===== config.mk =====
export PLATFORM = asap7
export DESIGN_NAME = alu_arbiter_flat
export DESIGN_NICKNAME = d
export VERILOG_FILES = /design/src/rtl/alu_arbiter_if.sv /design/src/rtl/alu_arbiter.sv /design/src/flat_wrapper.sv
export SDC_FILE = /design/constraint.sdc
export NUM_CORES = 1
export LEC_CHECK = 0
export BUFFER_PORTS_ARGS = -buffer_cell BUFx4_ASAP7_75t_R
export CORE_MARGIN = 1
export CORE_UTILIZATION = 40
export CORNER = BC
export CTS_CLUSTER_SIZE = 16
export DETAILED_ROUTE_END_ITERATION = 7
export GPL_TIMING_DRIVEN = 0
export PLACE_DENSITY = 0.71
export SYNTH_ARGS = -nofsm -noshare
export SYNTH_HDL_FRONTEND = slang
export SYNTH_SLANG_ARGS = --single-unit

===== constraint.sdc =====
# times in ps, capacitances in fF
create_clock -name clk -period 210 [get_ports clk]
set_clock_uncertainty 10 [all_clocks]
set_input_delay 10.5 -clock clk [delete_from_list [all_inputs] [get_ports clk]]
set_output_delay 10.5 -clock clk [all_outputs]
set_load 2 [all_outputs]

===== src/rtl/alu_arbiter_if.sv =====
// Requester request/response channels plus the registered bus toward the shared ALU.
// The slave modport is the arbiter's view; master is the environment's view.
interface alu_arbiter_if #(
   parameter int WIDTH = 32,
   parameter int OPW   = 3
);
   logic             req0_valid;
   logic             req0_ready;
   logic [OPW-1:0]   req0_op;
   logic [WIDTH-1:0] req0_a;
   logic [WIDTH-1:0] req0_b;
   logic             rsp0_valid;
   logic             rsp0_ready;
   logic [WIDTH-1:0] rsp0_data;
   logic             rsp0_zero;

   logic             req1_valid;
   logic             req1_ready;
   logic [OPW-1:0]   req1_op;
   logic [WIDTH-1:0] req1_a;
   logic [WIDTH-1:0] req1_b;
   logic             rsp1_valid;
   logic             rsp1_ready;
   logic [WIDTH-1:0] rsp1_data;
   logic             rsp1_zero;

   logic [OPW-1:0]   alu_op;
   logic [WIDTH-1:0] alu_in0;
   logic [WIDTH-1:0] alu_in1;
   logic [WIDTH-1:0] alu_out;
   logic             alu_is_zero;
   logic             busy;

   modport slave (
      input  req0_valid, req0_op, req0_a, req0_b, rsp0_ready,
      input  req1_valid, req1_op, req1_a, req1_b, rsp1_ready,
      input  alu_out, alu_is_zero,
      output req0_ready, rsp0_valid, rsp0_data, rsp0_zero,
      output req1_ready, rsp1_valid, rsp1_data, rsp1_zero,
      output alu_op, alu_in0, alu_in1, busy
   );

   modport master (
      output req0_valid, req0_op, req0_a, req0_b, rsp0_ready,
      output req1_valid, req1_op, req1_a, req1_b, rsp1_ready,
      output alu_out, alu_is_zero,
      input  req0_ready, rsp0_valid, rsp0_data, rsp0_zero,
      input  req1_ready, rsp1_valid, rsp1_data, rsp1_zero,
      input  alu_op, alu_in0, alu_in1, busy
   );
endinterface


===== src/rtl/alu_arbiter.sv =====
// Round-robin sharing of one combinational ALU between two valid/ready requesters.
// Optional perf counters (grant0_cnt, grant1_cnt, stall_cnt) enabled by ALU_ARB_PERF_EN.
module alu_arbiter #(
   parameter int WIDTH = 32,
   parameter int OPW   = 3
`ifdef ALU_ARB_PERF_EN
   ,parameter int CNTW = 16
`endif
) (
   input  logic            clk,
   input  logic            reset_n,
   alu_arbiter_if.slave    bus
`ifdef ALU_ARB_PERF_EN
   ,output logic [CNTW-1:0] grant0_cnt
   ,output logic [CNTW-1:0] grant1_cnt
   ,output logic [CNTW-1:0] stall_cnt
`endif
);

   typedef enum logic [1:0] {
      IDLE = 2'd0,
      EXEC = 2'd1,
      RESP = 2'd2
   } state_t;

   localparam logic [OPW-1:0] OP_RSVD = '1;

   state_t           state_q;
   state_t           state_d;
   logic             owner_q;
   logic             last_grant_q;
   logic [OPW-1:0]   op_q;
   logic [WIDTH-1:0] in0_q;
   logic [WIDTH-1:0] in1_q;
   logic [WIDTH-1:0] rsp_data_q;
   logic             rsp_zero_q;

   logic             grant0;
   logic             grant1;
   logic             accept;
   logic             rsp_ready_sel;

   // A tie goes to whichever requester did not win last; reset_n gates ready low during reset.
   always_comb begin
      grant0        = bus.req0_valid & (~bus.req1_valid | last_grant_q);
      grant1        = bus.req1_valid & (~bus.req0_valid | ~last_grant_q);
      accept        = (state_q == IDLE) & reset_n & (grant0 | grant1);
      rsp_ready_sel = owner_q ? bus.rsp1_ready : bus.rsp0_ready;
   end

   always_ff @(posedge clk or negedge reset_n) begin
      if (!reset_n) begin
         state_q <= IDLE;
      end else begin
         state_q <= state_d;
      end
   end

   always_comb begin
      state_d = state_q;
      case (state_q)
         IDLE:    if (accept) state_d = EXEC;
         EXEC:    state_d = RESP;
         RESP:    if (rsp_ready_sel) state_d = IDLE;
         default: state_d = IDLE;
      endcase
   end

   always_comb begin
      bus.req0_ready = (state_q == IDLE) & reset_n & grant0;
      bus.req1_ready = (state_q == IDLE) & reset_n & grant1;
      bus.rsp0_valid = (state_q == RESP) & ~owner_q;
      bus.rsp1_valid = (state_q == RESP) & owner_q;
      bus.busy       = (state_q != IDLE);
   end

   always_ff @(posedge clk or negedge reset_n) begin
      if (!reset_n) begin
         op_q         <= '0;
         in0_q        <= '0;
         in1_q        <= '0;
         owner_q      <= 1'b0;
         last_grant_q <= 1'b1;
         rsp_data_q   <= '0;
         rsp_zero_q   <= 1'b0;
      end else begin
         if (accept) begin
            op_q         <= grant1 ? bus.req1_op : bus.req0_op;
            in0_q        <= grant1 ? bus.req1_a  : bus.req0_a;
            in1_q        <= grant1 ? bus.req1_b  : bus.req0_b;
            owner_q      <= grant1;
            last_grant_q <= grant1;
         end
         // The reserved opcode never trusts the ALU: result is forced to zero.
         if (state_q == EXEC) begin
            if (op_q == OP_RSVD) begin
               rsp_data_q <= '0;
               rsp_zero_q <= 1'b1;
            end else begin
               rsp_data_q <= bus.alu_out;
               rsp_zero_q <= bus.alu_is_zero;
            end
         end
      end
   end

   assign bus.alu_op    = op_q;
   assign bus.alu_in0   = in0_q;
   assign bus.alu_in1   = in1_q;
   assign bus.rsp0_data = rsp_data_q;
   assign bus.rsp0_zero = rsp_zero_q;
   assign bus.rsp1_data = rsp_data_q;
   assign bus.rsp1_zero = rsp_zero_q;

`ifdef ALU_ARB_PERF_EN
   always_ff @(posedge clk or negedge reset_n) begin
      if (!reset_n) begin
         grant0_cnt <= '0;
         grant1_cnt <= '0;
         stall_cnt  <= '0;
      end else begin
         if (accept && !grant1 && grant0_cnt != '1) grant0_cnt <= grant0_cnt + 1'b1;
         if (accept && grant1 && grant1_cnt != '1)  grant1_cnt <= grant1_cnt + 1'b1;
         if (state_q == RESP && !rsp_ready_sel && stall_cnt != '1) stall_cnt <= stall_cnt + 1'b1;
      end
   end
`endif

endmodule


===== src/flat_wrapper.sv =====
// flat-port wrapper written by rule: the top's interface ports become plain ports
module alu_arbiter_flat 
#(
   parameter int WIDTH = 32,
   parameter int OPW   = 3

)
  (clk, reset_n, bus_req0_valid, bus_req0_op, bus_req0_a, bus_req0_b, bus_rsp0_ready, bus_req1_valid, bus_req1_op, bus_req1_a, bus_req1_b, bus_rsp1_ready, bus_alu_out, bus_alu_is_zero, bus_req0_ready, bus_rsp0_valid, bus_rsp0_data, bus_rsp0_zero, bus_req1_ready, bus_rsp1_valid, bus_rsp1_data, bus_rsp1_zero, bus_alu_op, bus_alu_in0, bus_alu_in1, bus_busy);
  alu_arbiter_if #(.WIDTH(WIDTH), .OPW(OPW)) bus_i ();
  input  logic clk;
  input  logic reset_n;
  input wire logic [$bits(bus_i.req0_valid)-1:0] bus_req0_valid;
  input wire logic [$bits(bus_i.req0_op)-1:0] bus_req0_op;
  input wire logic [$bits(bus_i.req0_a)-1:0] bus_req0_a;
  input wire logic [$bits(bus_i.req0_b)-1:0] bus_req0_b;
  input wire logic [$bits(bus_i.rsp0_ready)-1:0] bus_rsp0_ready;
  input wire logic [$bits(bus_i.req1_valid)-1:0] bus_req1_valid;
  input wire logic [$bits(bus_i.req1_op)-1:0] bus_req1_op;
  input wire logic [$bits(bus_i.req1_a)-1:0] bus_req1_a;
  input wire logic [$bits(bus_i.req1_b)-1:0] bus_req1_b;
  input wire logic [$bits(bus_i.rsp1_ready)-1:0] bus_rsp1_ready;
  input wire logic [$bits(bus_i.alu_out)-1:0] bus_alu_out;
  input wire logic [$bits(bus_i.alu_is_zero)-1:0] bus_alu_is_zero;
  output wire logic [$bits(bus_i.req0_ready)-1:0] bus_req0_ready;
  output wire logic [$bits(bus_i.rsp0_valid)-1:0] bus_rsp0_valid;
  output wire logic [$bits(bus_i.rsp0_data)-1:0] bus_rsp0_data;
  output wire logic [$bits(bus_i.rsp0_zero)-1:0] bus_rsp0_zero;
  output wire logic [$bits(bus_i.req1_ready)-1:0] bus_req1_ready;
  output wire logic [$bits(bus_i.rsp1_valid)-1:0] bus_rsp1_valid;
  output wire logic [$bits(bus_i.rsp1_data)-1:0] bus_rsp1_data;
  output wire logic [$bits(bus_i.rsp1_zero)-1:0] bus_rsp1_zero;
  output wire logic [$bits(bus_i.alu_op)-1:0] bus_alu_op;
  output wire logic [$bits(bus_i.alu_in0)-1:0] bus_alu_in0;
  output wire logic [$bits(bus_i.alu_in1)-1:0] bus_alu_in1;
  output wire logic [$bits(bus_i.busy)-1:0] bus_busy;
  assign bus_i.req0_valid = bus_req0_valid;
  assign bus_i.req0_op = bus_req0_op;
  assign bus_i.req0_a = bus_req0_a;
  assign bus_i.req0_b = bus_req0_b;
  assign bus_i.rsp0_ready = bus_rsp0_ready;
  assign bus_i.req1_valid = bus_req1_valid;
  assign bus_i.req1_op = bus_req1_op;
  assign bus_i.req1_a = bus_req1_a;
  assign bus_i.req1_b = bus_req1_b;
  assign bus_i.rsp1_ready = bus_rsp1_ready;
  assign bus_i.alu_out = bus_alu_out;
  assign bus_i.alu_is_zero = bus_alu_is_zero;
  assign bus_req0_ready = bus_i.req0_ready;
  assign bus_rsp0_valid = bus_i.rsp0_valid;
  assign bus_rsp0_data = bus_i.rsp0_data;
  assign bus_rsp0_zero = bus_i.rsp0_zero;
  assign bus_req1_ready = bus_i.req1_ready;
  assign bus_rsp1_valid = bus_i.rsp1_valid;
  assign bus_rsp1_data = bus_i.rsp1_data;
  assign bus_rsp1_zero = bus_i.rsp1_zero;
  assign bus_alu_op = bus_i.alu_op;
  assign bus_alu_in0 = bus_i.alu_in0;
  assign bus_alu_in1 = bus_i.alu_in1;
  assign bus_busy = bus_i.busy;
  alu_arbiter #(.WIDTH(WIDTH), .OPW(OPW)) u_core (.clk(clk), .reset_n(reset_n), .bus(bus_i));
endmodule

-- Yosys cells after proc, flatten, opt, wreduce, memory -nomap -nowiden
Index checks and enable logic that the tools add are counted.
W data, S select, Z words.
- bits in registers: 104
- input bits: 173
- output and inout port bits: 138
- eq/ne operators: 5
- mux-type cells: 9
- bitwise gates (word level): 15
- reductions and logical operators: 3
- operator list (operator ; count):
    $mux W32 ; 3
    $and A1 B1 Y1 ; 8
    $pmux W2 S3 ; 1
    $mux W2 ; 2
    $ne A2 B1 Y1 const B ; 2
    $not A1 Y1 ; 4
    $eq A3 B3 Y1 const B ; 1
    $mux W3 ; 1
    $or A1 B1 Y1 ; 3
    $eq A2 B1 Y1 const B ; 1
    $eq A2 B2 Y1 const B ; 1
    $logic_not A2 Y1 ; 1
    $mux W1 ; 2
    $reduce_and A2 Y1 ; 1
    $reduce_bool A2 Y1 ; 1

-- Logic depth before layout (Yosys ltp)
Gate-level depths: netlist of the first run.
- depth in word-level cells: 7
- gate-level depth with buffers: 6

-- Worst setup path before layout of the first run
No wires, ideal clock.
- path kind: flip-flop to flip-flop
- from: register u_core.state_q[0]
- to: register u_core.in0_q[0] (netlist: u_core.bus.alu_in0[0])
- library setup time: 14.7 ps
- arrival: 151.1 ps
- required time: 185.3 ps
- setup slack: 34.2 ps
- cell stages (with the launch flop): 6
- path buffers: 2
- period minus slack after synthesis: 175.8 ps
- cell sequence: DFFASRHQNx1 AND3x1 BUFx4f NAND2x2 BUFx6f OA31x2
- cells in the longest elaborated chain, start to end: 3
- RTL lines (element ; RTL line ; RTL):
    start, declared ; alu_arbiter.sv:28 ; state_t state_q;
    start signal, assigned ; alu_arbiter.sv:55 ; state_q <= state_d;
    $logic_not A2 Y1 ; alu_arbiter.sv:47 ; accept = (state_q == IDLE) & reset_n & (grant0 | grant1);
    $and A1 B1 Y1 (2 in series) ; alu_arbiter.sv:47 ;
    end signal, assigned ; alu_arbiter.sv:89 ; in0_q <= grant1 ? bus.req1_a : bus.req0_a;
    end, declared ; alu_arbiter.sv:33 ; logic [WIDTH-1:0] in0_q;
No other way between the ends.
A chain may end at the register's enable or synchronous reset.

-- Worst setup path in the final report of the first run
- from: register u_core.last_grant_q
- to: register u_core.in1_q[2] (netlist: u_core.bus.alu_in1[2])
- cells in the longest elaborated chain, start to end: 5
- elaborated cells between the ends (all ways): 8
- classes of those cells: mux: 1; bitwise: 7
- RTL lines (element ; RTL line ; RTL):
    start, declared ; alu_arbiter.sv:31 ; logic last_grant_q;
    start signal, assigned ; alu_arbiter.sv:92 ; last_grant_q <= grant1;
    $not A1 Y1 ; alu_arbiter.sv:46 ; grant1 = bus.req1_valid & (~bus.req0_valid | ~last_grant_q);
    $or A1 B1 Y1 ; alu_arbiter.sv:46 ;
    $and A1 B1 Y1 ; alu_arbiter.sv:46 ;
    $or A1 B1 Y1 ; alu_arbiter.sv:47 ;
    $and A1 B1 Y1 ; alu_arbiter.sv:47 ;
    end signal, assigned ; alu_arbiter.sv:90 ; in1_q <= grant1 ? bus.req1_b : bus.req0_b;
    end, declared ; alu_arbiter.sv:34 ; logic [WIDTH-1:0] in1_q;
Parallel ways exist; a longest one is shown, timed or not.

==> flow_summary.toml, run 1 <==
[run_status]
outcome = "completed"

[worst_setup_path]
cp_slowest_stage_delay_ps = 45
crit_path_end_kind = "flop"
cp.required_ps = 238
cp.arrival_ps = 233
worstPathMaxFanout = 14
critical_path.cell_chain = "BUFx6f > NAND2x2 > BUFx4f > BUFx3 > OA211x2 > OA31x2 > BUFx2"
critical_path_class = "reg2reg"
cp-start-kind = "flop"
rrSetupSlack_ps = 5
reg2reg_to = "u_core.bus.alu_in1[2]"
r2r_cells = 7
worst_r2r_startpoint = "u_core.last_grant_q"
cpMaxStageDelayCell = "DFFASRHQNx1"
startpoint = "u_core.last_grant_q"

[finish]
layout_commonest_cell = "BUFx2"
utilization_pct = 68.1
fill_cells = 1125
fin_nets = 1521
final_cell_mix = "BUFx2, BUFx4, OA211x2, INVx1"
layout-drive-gt1-share_pct = 68.6
synthToLayoutAreaGrowth_pct = 65.7
antenna_cells = 0
seq_area_sq_um = 39.4
fin_area_sq_um = 158
multiInputGateArea_sq_um = 42.5

[cts]
clk_latency_ps = 51
clockBufferDepth = 2
cts.sinks = 104
htreeDepth = 3
cts_tree = "done"
cts_root_buffer = "BUFx4"
cts-buffers-inserted = 9
clk_pin_slew_ps = 24

[pwr]
power.internal_w = 0.00359
switching_share_pct = 34.1
combPwrFrac_pct = 66.3
seqPwrFrac_pct = 25.8
irDropWorstVdd_v = 0.0117
p_leak_nw = 80.2
cellPowerDensity_nw_per_um2 = 34300
pwr-share-clk_pct = 7.9
power.switching_w = 0.00185

[sta]
finalSetupTns_ps = 0
rsz0062_at_grt = "true"
slew_headroom_pct = 45.5
period_minus_slack_ps = 205
finalCritPeriodShare_pct = 97.5
hold_ws_ps = 1.64
hold_viol_final = 0
slew_violations = 0
max_freq_ghz = 4.88
finalSetupViolCount = 0
worst_slew_pin_slew_ps = 174

[worst_hold_path]
worstHoldPathCells = 4
min_to = "u_core.owner_q"
hp-class = "in2reg"
hp-start = "bus_req1_valid"

[grt]
grt_max_degree = 104
grt_first_pass_wirelength_um = 4570
grtUsageTotal_pct = 11.7
grt_pass1_vias = 8886
grt.overflow.total = 0

[synthesis]
syn_area_sq_um = 95.6
synth_comb_area_leader = "compound AO/OA/AOI/OAI gates"
ys_seq_elements = 104
synthAdderAreaFrac_pct = 0
synth_xor_area_share_pct = 0
avgSynthCellArea_sq_um = 0.150
synth-compound-area-share_pct = 43.0
ys_seq_area_share_pct = 41.2
netlist-cell-type-count = 23
yosys_warnings = 1
synth_simple_gate_area_share_pct = 1.49
syn_inst = 638

[floorplanning]
start_util_pct = 41.1
io_pins = 311
die_area_sq_um = 305
row_count = 56
die_height_um = 17.5
core_area_sq_um = 233
die-width_um = 17.5

[place]
placedInstanceArea_sq_um = 135
portBuffers = 309
dp_hpwl_um = 2150
gp_congestion = 0.554

[run]
maxCapViolations = 0

[drt]
firstDrtPassIters = 4
drc = 0
viasPerCell = 6.49
drt_iter0_markers = 230
drt-wirelength-per-cell_um = 2.11
vias = 9510
ant_nets = 0
drt_wl_total_um = 3090
==> area by class of cell <==
type,instances,area share (%)
repair buffers,598,33.3
multi-input cells,320,26.8
flip-flops and latches,104,24.9
plain buffers,103,5.59
inverters,108,3.00
tie cells,104,2.87
well taps,112,2.06
clock inverters,7,0.874
clock buffers,9,0.580
==> power groups by stage <==
stage	Clock (W)	Combinational, W	Sequential, W
floorplan	0	0.00189	0.00142
finish	0.000430	0.00361	0.00140
global route	0.000456	0.00374	0.00142
CTS	0.000433	0.00355	0.00140
detailed placement	0	0.00304	0.00143
global placement	0	0.00303	0.00143
==> state kept, by name, indices dropped and copies added, names as in the netlist <==
register,count
u_core.bus.alu_in0,32
u_core.bus.alu_in1,32
u_core.bus.rsp0_data,32
u_core.bus.alu_op,3
u_core.state_q,2
u_core.bus.rsp0_zero,1
u_core.last_grant_q,1
u_core.owner_q,1
==> cells in the mapped netlist, drive strengths merged <==
cell type    n  area [sq um]
AND2         2         0.175
AND3         5         0.437
AO21        68          5.95
AO22        34          4.49
AOI22        1         0.146
BUF        105          8.88
DFFASRHQN  104          39.4
INV        108          4.75
NAND2        5         0.554
OA21         1         0.102
OA211      134          15.6
OA31        67          14.7
OAI21        1         0.117
OR2          1         0.175
OR3          1        0.0875
TIEHI        1        0.0437
==> worst max-delay path: cells and delay by family (launching register included) <==
kind / cells / cell delay (ps)
buf+inv: 4 / 73
flops: 1 / 45
compound gates: 2 / 41
simple gates: 1 / 21
==> worst max-delay path by stage <==
stage | end | cells past startpoint
5_1_grt | u_core.bus.alu_in1[2] | 7
3_3_place_gp | u_core.bus.alu_op[0] | 6
6_report | u_core.bus.alu_in1[2] | 7
2_1_floorplan | u_core.bus.alu_in0[0] | 5
4_1_cts | bus_req1_ready | 5
3_5_place_dp | u_core.bus.alu_in1[30] | 6
==> layer usage <==
layer	routed length [um]	track usage, %	share of wire [%]	vias up
M1	-	-	-	3567
M3	1490	23.9	48	783
M2	1040	25.5	34	4986
M6	0	0	0	0
M7	0	0	0	-
M5	145	3.74	4.7	0
M4	406	4.17	13	174
==> cell families (layout without fill, tap and decap cells) <==
kind of cell | Yosys count | after routing
AO/OA/AOI/OAI | 306 | 306
buffers and inverters | 213 | 825
flip-flops | 104 | 104
other | 1 | 104
AND/OR/NAND/NOR | 14 | 14
==> per-stage QoR <==
stage	power (W)	setup slack (ps)	std cells
after floorplan	0.00331	34.2	741
after global placement	0.00445	-41.0	1162
after detailed placement	0.00447	-44.0	1162
after CTS	0.00538	2.78	1418
after global routing	0.00561	-0.647	1465
final	0.00544	5.22	1465
==> repair_timing <==
item,CTS,global route
setup endpoints to repair,2,2
hold endpoints to repair,206,43
hold buffers,238,47
setup buffers,4,0
Note: power is estimated with default switching activity, not from simulation.
==> inputs of run 2 (changes only) <==
--- a/config.mk
+++ b/config.mk
@@ -7,12 +7,12 @@
 export LEC_CHECK = 0
 export BUFFER_PORTS_ARGS = -buffer_cell BUFx4_ASAP7_75t_R
 export CORE_MARGIN = 1
-export CORE_UTILIZATION = 40
+export CORE_UTILIZATION = 50
 export CORNER = BC
 export CTS_CLUSTER_SIZE = 16
 export DETAILED_ROUTE_END_ITERATION = 7
 export GPL_TIMING_DRIVEN = 0
-export PLACE_DENSITY = 0.71
+export PLACE_DENSITY = 0.84
 export SYNTH_ARGS = -nofsm -noshare
 export SYNTH_HDL_FRONTEND = slang
 export SYNTH_SLANG_ARGS = --single-unit
==> flow_summary.toml, run 2 (synthesis results as in run 1) <==
[run_status]
outcome = "completed"

[place]
dp_hpwl_um = 2060
portBuffers = 309
dp_worst_setup_slack_ps = -37.2
dp_cells = 1150
gp_congestion = 0.562

[grt]
grtUsageTotal_pct = 15.0
grt_pass1_vias = 9237
grt_first_pass_wirelength_um = 4770
grt.overflow.total = 0
grt_max_degree = 104

[worst_setup_path]
cp.arrival_ps = 236
rrSetupSlack_ps = 1
cp_slowest_stage_delay_ps = 45
cp.required_ps = 238
cp-start-kind = "flop"
crit_path_end_kind = "flop"
critical_path_class = "reg2reg"
reg2reg_to = "u_core.bus.alu_in1[6]"
cpMaxStageDelayCell = "DFFASRHQNx1"
critical_path.cell_chain = "BUFx6f > NAND2x2 > BUFx6f > BUFx4f > BUFx3 > OA211x2 > OA31x2 > BUFx2"
startpoint = "u_core.last_grant_q"
r2r_cells = 8
crit_top_cell = "BUFx6f"
worstPathMaxFanout = 10
worst_r2r_startpoint = "u_core.last_grant_q"
critPathCapture = "u_core.bus.alu_in1[6]"

[drt]
drt_iter0_markers = 272
wl_m4_um = 555
vias = 9833
wl_m3_um = 1620
drt_wl_total_um = 3290
firstDrtPassIters = 4
ant_nets = 0
drc = 0
drt-wirelength-per-cell_um = 2.32
wl_m2_um = 945
viasPerCell = 6.91

[pwr]
p_leak_nw = 79.0
cellPowerDensity_nw_per_um2 = 35200
finalPower_w = 0.00546
irDropWorstVdd_v = 0.00895

[finish]
antenna_cells = 0
final_cell_mix = "BUFx2, BUFx4, OA211x2, INVx1"
seq_area_sq_um = 39.4
layout_commonest_cell = "BUFx2"
multiInputGateArea_sq_um = 42.5
fill_cells = 678
stdcell_count = 1422
fin_nets = 1492
layout-drive-gt1-share_pct = 67.9
synthToLayoutAreaGrowth_pct = 62.4
utilization_pct = 83.5

[cts]
cts_tree = "done"
htreeDepth = 3
clk_latency_ps = 50
cts.sinks = 104
cts-buffers-inserted = 9
clockBufferDepth = 2
cts_root_buffer = "BUFx4"
clk_pin_slew_ps = 23

[floorplanning]
die-width_um = 15.8
row_count = 50
start_util_pct = 51.4
core_area_sq_um = 186
die_area_sq_um = 251
die_height_um = 15.8
io_pins = 311

[worst_hold_path]
hp-class = "in2reg"

[sta]
worst_slew_pin_slew_ps = 239
hold_ws_ps = 2.11
finalCritPeriodShare_pct = 99.3
fin_ws_ps = 1.46
max_freq_ghz = 4.80
finalSetupViolCount = 0
slew_violations = 0
period_minus_slack_ps = 209
slew_headroom_pct = 25.4
hold_viol_final = 0

[run]
maxCapViolations = 0
run 2: changes by cell type in the layout (fill, tap and decap cells not counted), sizes merged:
| cell | change |
|---|---|
| BUF | -28 |
| CKINVDC | -3 |
run 2: worst min path at each step:
stage,start,endpoint,slack [ps],depth (start not counted)
floorplan,reset_n,u_core.last_grant_q,-25,0
finish,bus_req1_valid,u_core.owner_q,2,4
global route,bus_alu_out[6],u_core.bus.rsp0_data[6],0.1,5
detailed placement,bus_alu_out[18],u_core.bus.rsp0_data[18],20,2
global placement,bus_alu_out[18],u_core.bus.rsp0_data[18],20,2
CTS,bus_req0_b[19],u_core.bus.alu_in1[19],-8,3
run 2: cell type report:
| class | instances | share of cell area [%] |
|---|---|---|
| Timing Repair Buffer | 568 | 32.6 |
| Multi-Input combinational cell | 320 | 27.4 |
| Sequential cell | 104 | 25.4 |
| Buffer | 104 | 5.80 |
| Inverter | 108 | 3.06 |
| Tie cell | 104 | 2.93 |
| Tap cell | 100 | 1.88 |
| Clock buffer | 10 | 0.704 |
| Clock inverter | 4 | 0.235 |
run 2: what timing repair did:
action | CTS | global route
hold endpoints to repair | 206 | 16
endpoints found under the setup margin | 2 | 5
hold buffers | 235 | 20
setup buffers | 2 | 2
pin swaps | 0 | 2
run 2: where the power goes:
| part | switching [W] | total (W) | internal, W |
|---|---|---|---|
| Combinational | 0.00149 | 0.00365 | 0.00216 |
| Clock | 0.000254 | 0.000393 | 0.000138 |
| Sequential | 0.000127 | 0.00141 | 0.00129 |
| Total | 0.00187 | 0.00546 | 0.00359 |
run 2: metrics by stage:
step / setup TNS (ps) / area (sq um)
global placement: -2507 / 135
CTS: 0 / 153
finish: 0 / 155
floorplan: 0 / 100
detailed placement: -2455 / 135
global route: -2.50 / 155
run 2: per-layer routing:
layer  global-route usage, %  part of all wire (%)  vias up
M1                         -                     -     3507
M2                      30.7                    29     5135
M3                      31.3                    49     1030
M4                      6.47                    17      161
M5                      5.02                   5.3        0
M6                         0                     0        0
M7                         0                     0        -
run 2: worst max-delay path: cells and delay by family (launching register included):
family          cells  cell delay (ps)
flops               1               45
simple gates        1               13
compound gates      2               43
buf+inv             5               81
==> inputs of run 3 (changes only) <==
--- a/config.mk
+++ b/config.mk
@@ -13,6 +13,7 @@
 export DETAILED_ROUTE_END_ITERATION = 7
 export GPL_TIMING_DRIVEN = 0
 export PLACE_DENSITY = 0.84
+export RECOVER_POWER = 100
 export SYNTH_ARGS = -nofsm -noshare
 export SYNTH_HDL_FRONTEND = slang
 export SYNTH_SLANG_ARGS = --single-unit
==> flow_summary.toml, run 3 (synthesis results as in run 1) <==
[floorplanning]
die-width_um = 15.8
core_area_sq_um = 186
start_util_pct = 51.4
row_count = 50
die_height_um = 15.8
io_pins = 311
die_area_sq_um = 251

[grt]
globalRoute.busiestLayer = "M3"
grt_use_m2_pct = 30.7
use_m3_pct = 31.3
grt_first_pass_wirelength_um = 4770
grtUsageTotal_pct = 15.0
grt_pass1_vias = 9237
grt.overflow.total = 0
grt_max_degree = 104
use_m4_pct = 6.47

[worst_setup_path]
crit_path_end_kind = "async pin"
cpMaxStageDelayCell = "BUFx2"
cp.required_ps = 279
crit_family = "buffers and inverters"
crit_top_cell = "BUFx2"
cp_slowest_stage_delay_ps = 104
worstPathMaxFanout = 103
critical_path_class = "in2async"
cp-start-kind = "primary input"
cp.arrival_ps = 282
critPathBufInv = 7
critical_path.cell_chain = "BUFx2 > BUFx2 > BUFx2 > BUFx4 > BUFx2 > BUFx2 > BUFx2"

[finish]
antenna_cells = 0
fin_nets = 1492
layout-drive-gt1-share_pct = 67.9
fin_area_sq_um = 155
final_cell_mix = "BUFx2, BUFx4, OA211x2, INVx1"
fill_cells = 678
layout_commonest_cell = "BUFx2"
synthToLayoutAreaGrowth_pct = 62.2

[sta]
period_minus_slack_ps = 213
fin_ws_ps = -2.83
hold_viol_final = 0
slew_headroom_pct = -30.5
max_freq_ghz = 4.70
slew_violations = 104
worst_slew_pin_slew_ps = 418
finalCritPeriodShare_pct = 101
finalSetupViolCount = 25

[drt]
vias = 9836
drc = 0
wl_m3_um = 1620
wl_m2_um = 958
drt-wirelength-per-cell_um = 2.32
viasPerCell = 6.92
wl_m4_um = 543
firstDrtPassIters = 4
drt_wl_total_um = 3300
ant_nets = 0
drt_iter0_markers = 272

[run]
maxCapViolations = 1

[run_status]
outcome = "complete, but fails checks"
violations = "capacitance limit, slew limit, setup timing"

[place]
portBuffers = 309
dp_hpwl_um = 2060
dp_worst_setup_slack_ps = -37.2
placedInstanceArea_sq_um = 135
gp_congestion = 0.562

[cts]
clk_latency_ps = 50
cts_root_buffer = "BUFx4"
cts-buffers-inserted = 9
clk_pin_slew_ps = 23
htreeDepth = 3
cts_tree = "done"
clockBufferDepth = 2
cts.sinks = 104

[pwr]
cellPowerDensity_nw_per_um2 = 35200
p_leak_nw = 78.8
irDropWorstVdd_v = 0.00895

[worst_hold_path]
hp-class = "in2reg"
## run 3: area by class of cell
cell class,instances,area (sq um),area share (%)
plain buffers,104,9.01,5.81
clock buffers,10,1.09,0.705
clock inverters,4,0.365,0.235
inverters,108,4.75,3.06
multi-input cells,320,42.5,27.4
flip-flops and latches,104,39.4,25.4
well taps,100,2.92,1.88
tie cells,104,4.55,2.93
repair buffers,568,50.5,32.6
## run 3: report_power, final
part           switching [W]  leakage [nW]  total [W]  internal (W)
sequential          0.000126          12.3    0.00142       0.00129
clock               0.000254          1.11   0.000392      0.000138
combinational        0.00149          65.4    0.00365       0.00216
## run 3: metrics by stage
step | total power [W] | setup TNS (ps) | util, % | hold WS (ps) | std cells
detailed placement | 0.00447 | -2455 | 72.4 | 19.9 | 1150
floorplan | 0.00331 | 0 | - | -25.3 | 741
global route | 0.00561 | -2.41 | 83.5 | 0.131 | 1422
global placement | 0.00444 | -2507 | 72.4 | 19.7 | 1150
finish | 0.00546 | -54.6 | 83.5 | 2.19 | 1422
CTS | 0.00532 | 0 | 82.5 | -7.63 | 1400
## run 3: what timing repair did
| item | CTS | global route |
|---|---|---|
| endpoints found under the hold margin | 206 | 16 |
| hold buffers | 235 | 20 |
| pin swaps | 0 | 2 |
| setup buffers | 2 | 2 |
| endpoints found under the setup margin | 2 | 5 |
## run 3: worst register-to-register path: cells and delay by family (launching register included)
family | cells | stage delay (ps)
buffers and inverters | 5 | 84
AOI/OAI and AO/OA | 2 | 44
and+or+nand+nor | 1 | 14
DFF | 1 | 45
## run 3: path summary, 6_finish.rpt
check,startpoint,end,slack (ps),cells past startpoint
setup reg to reg,u_core.last_grant_q,u_core.bus.alu_in1[6],2,8
setup / recovery,reset_n,u_core.bus.alu_in1[17],-3,7
hold / removal,bus_req1_valid,u_core.owner_q,2,4
min in group asynchronous,reset_n,u_core.last_grant_q,10,6
hold reg to reg,u_core.bus.rsp0_zero,u_core.bus.rsp0_zero,30,1
max in group clk,u_core.last_grant_q,u_core.bus.alu_in1[6],2,8
## run 3: routing by layer
metal	vias to the layer above	share of wire [%]
M5	0	5.4
M6	0	0
M4	158	16
M2	5176	29
M7	-	0
M1	3507	-
M3	995	49
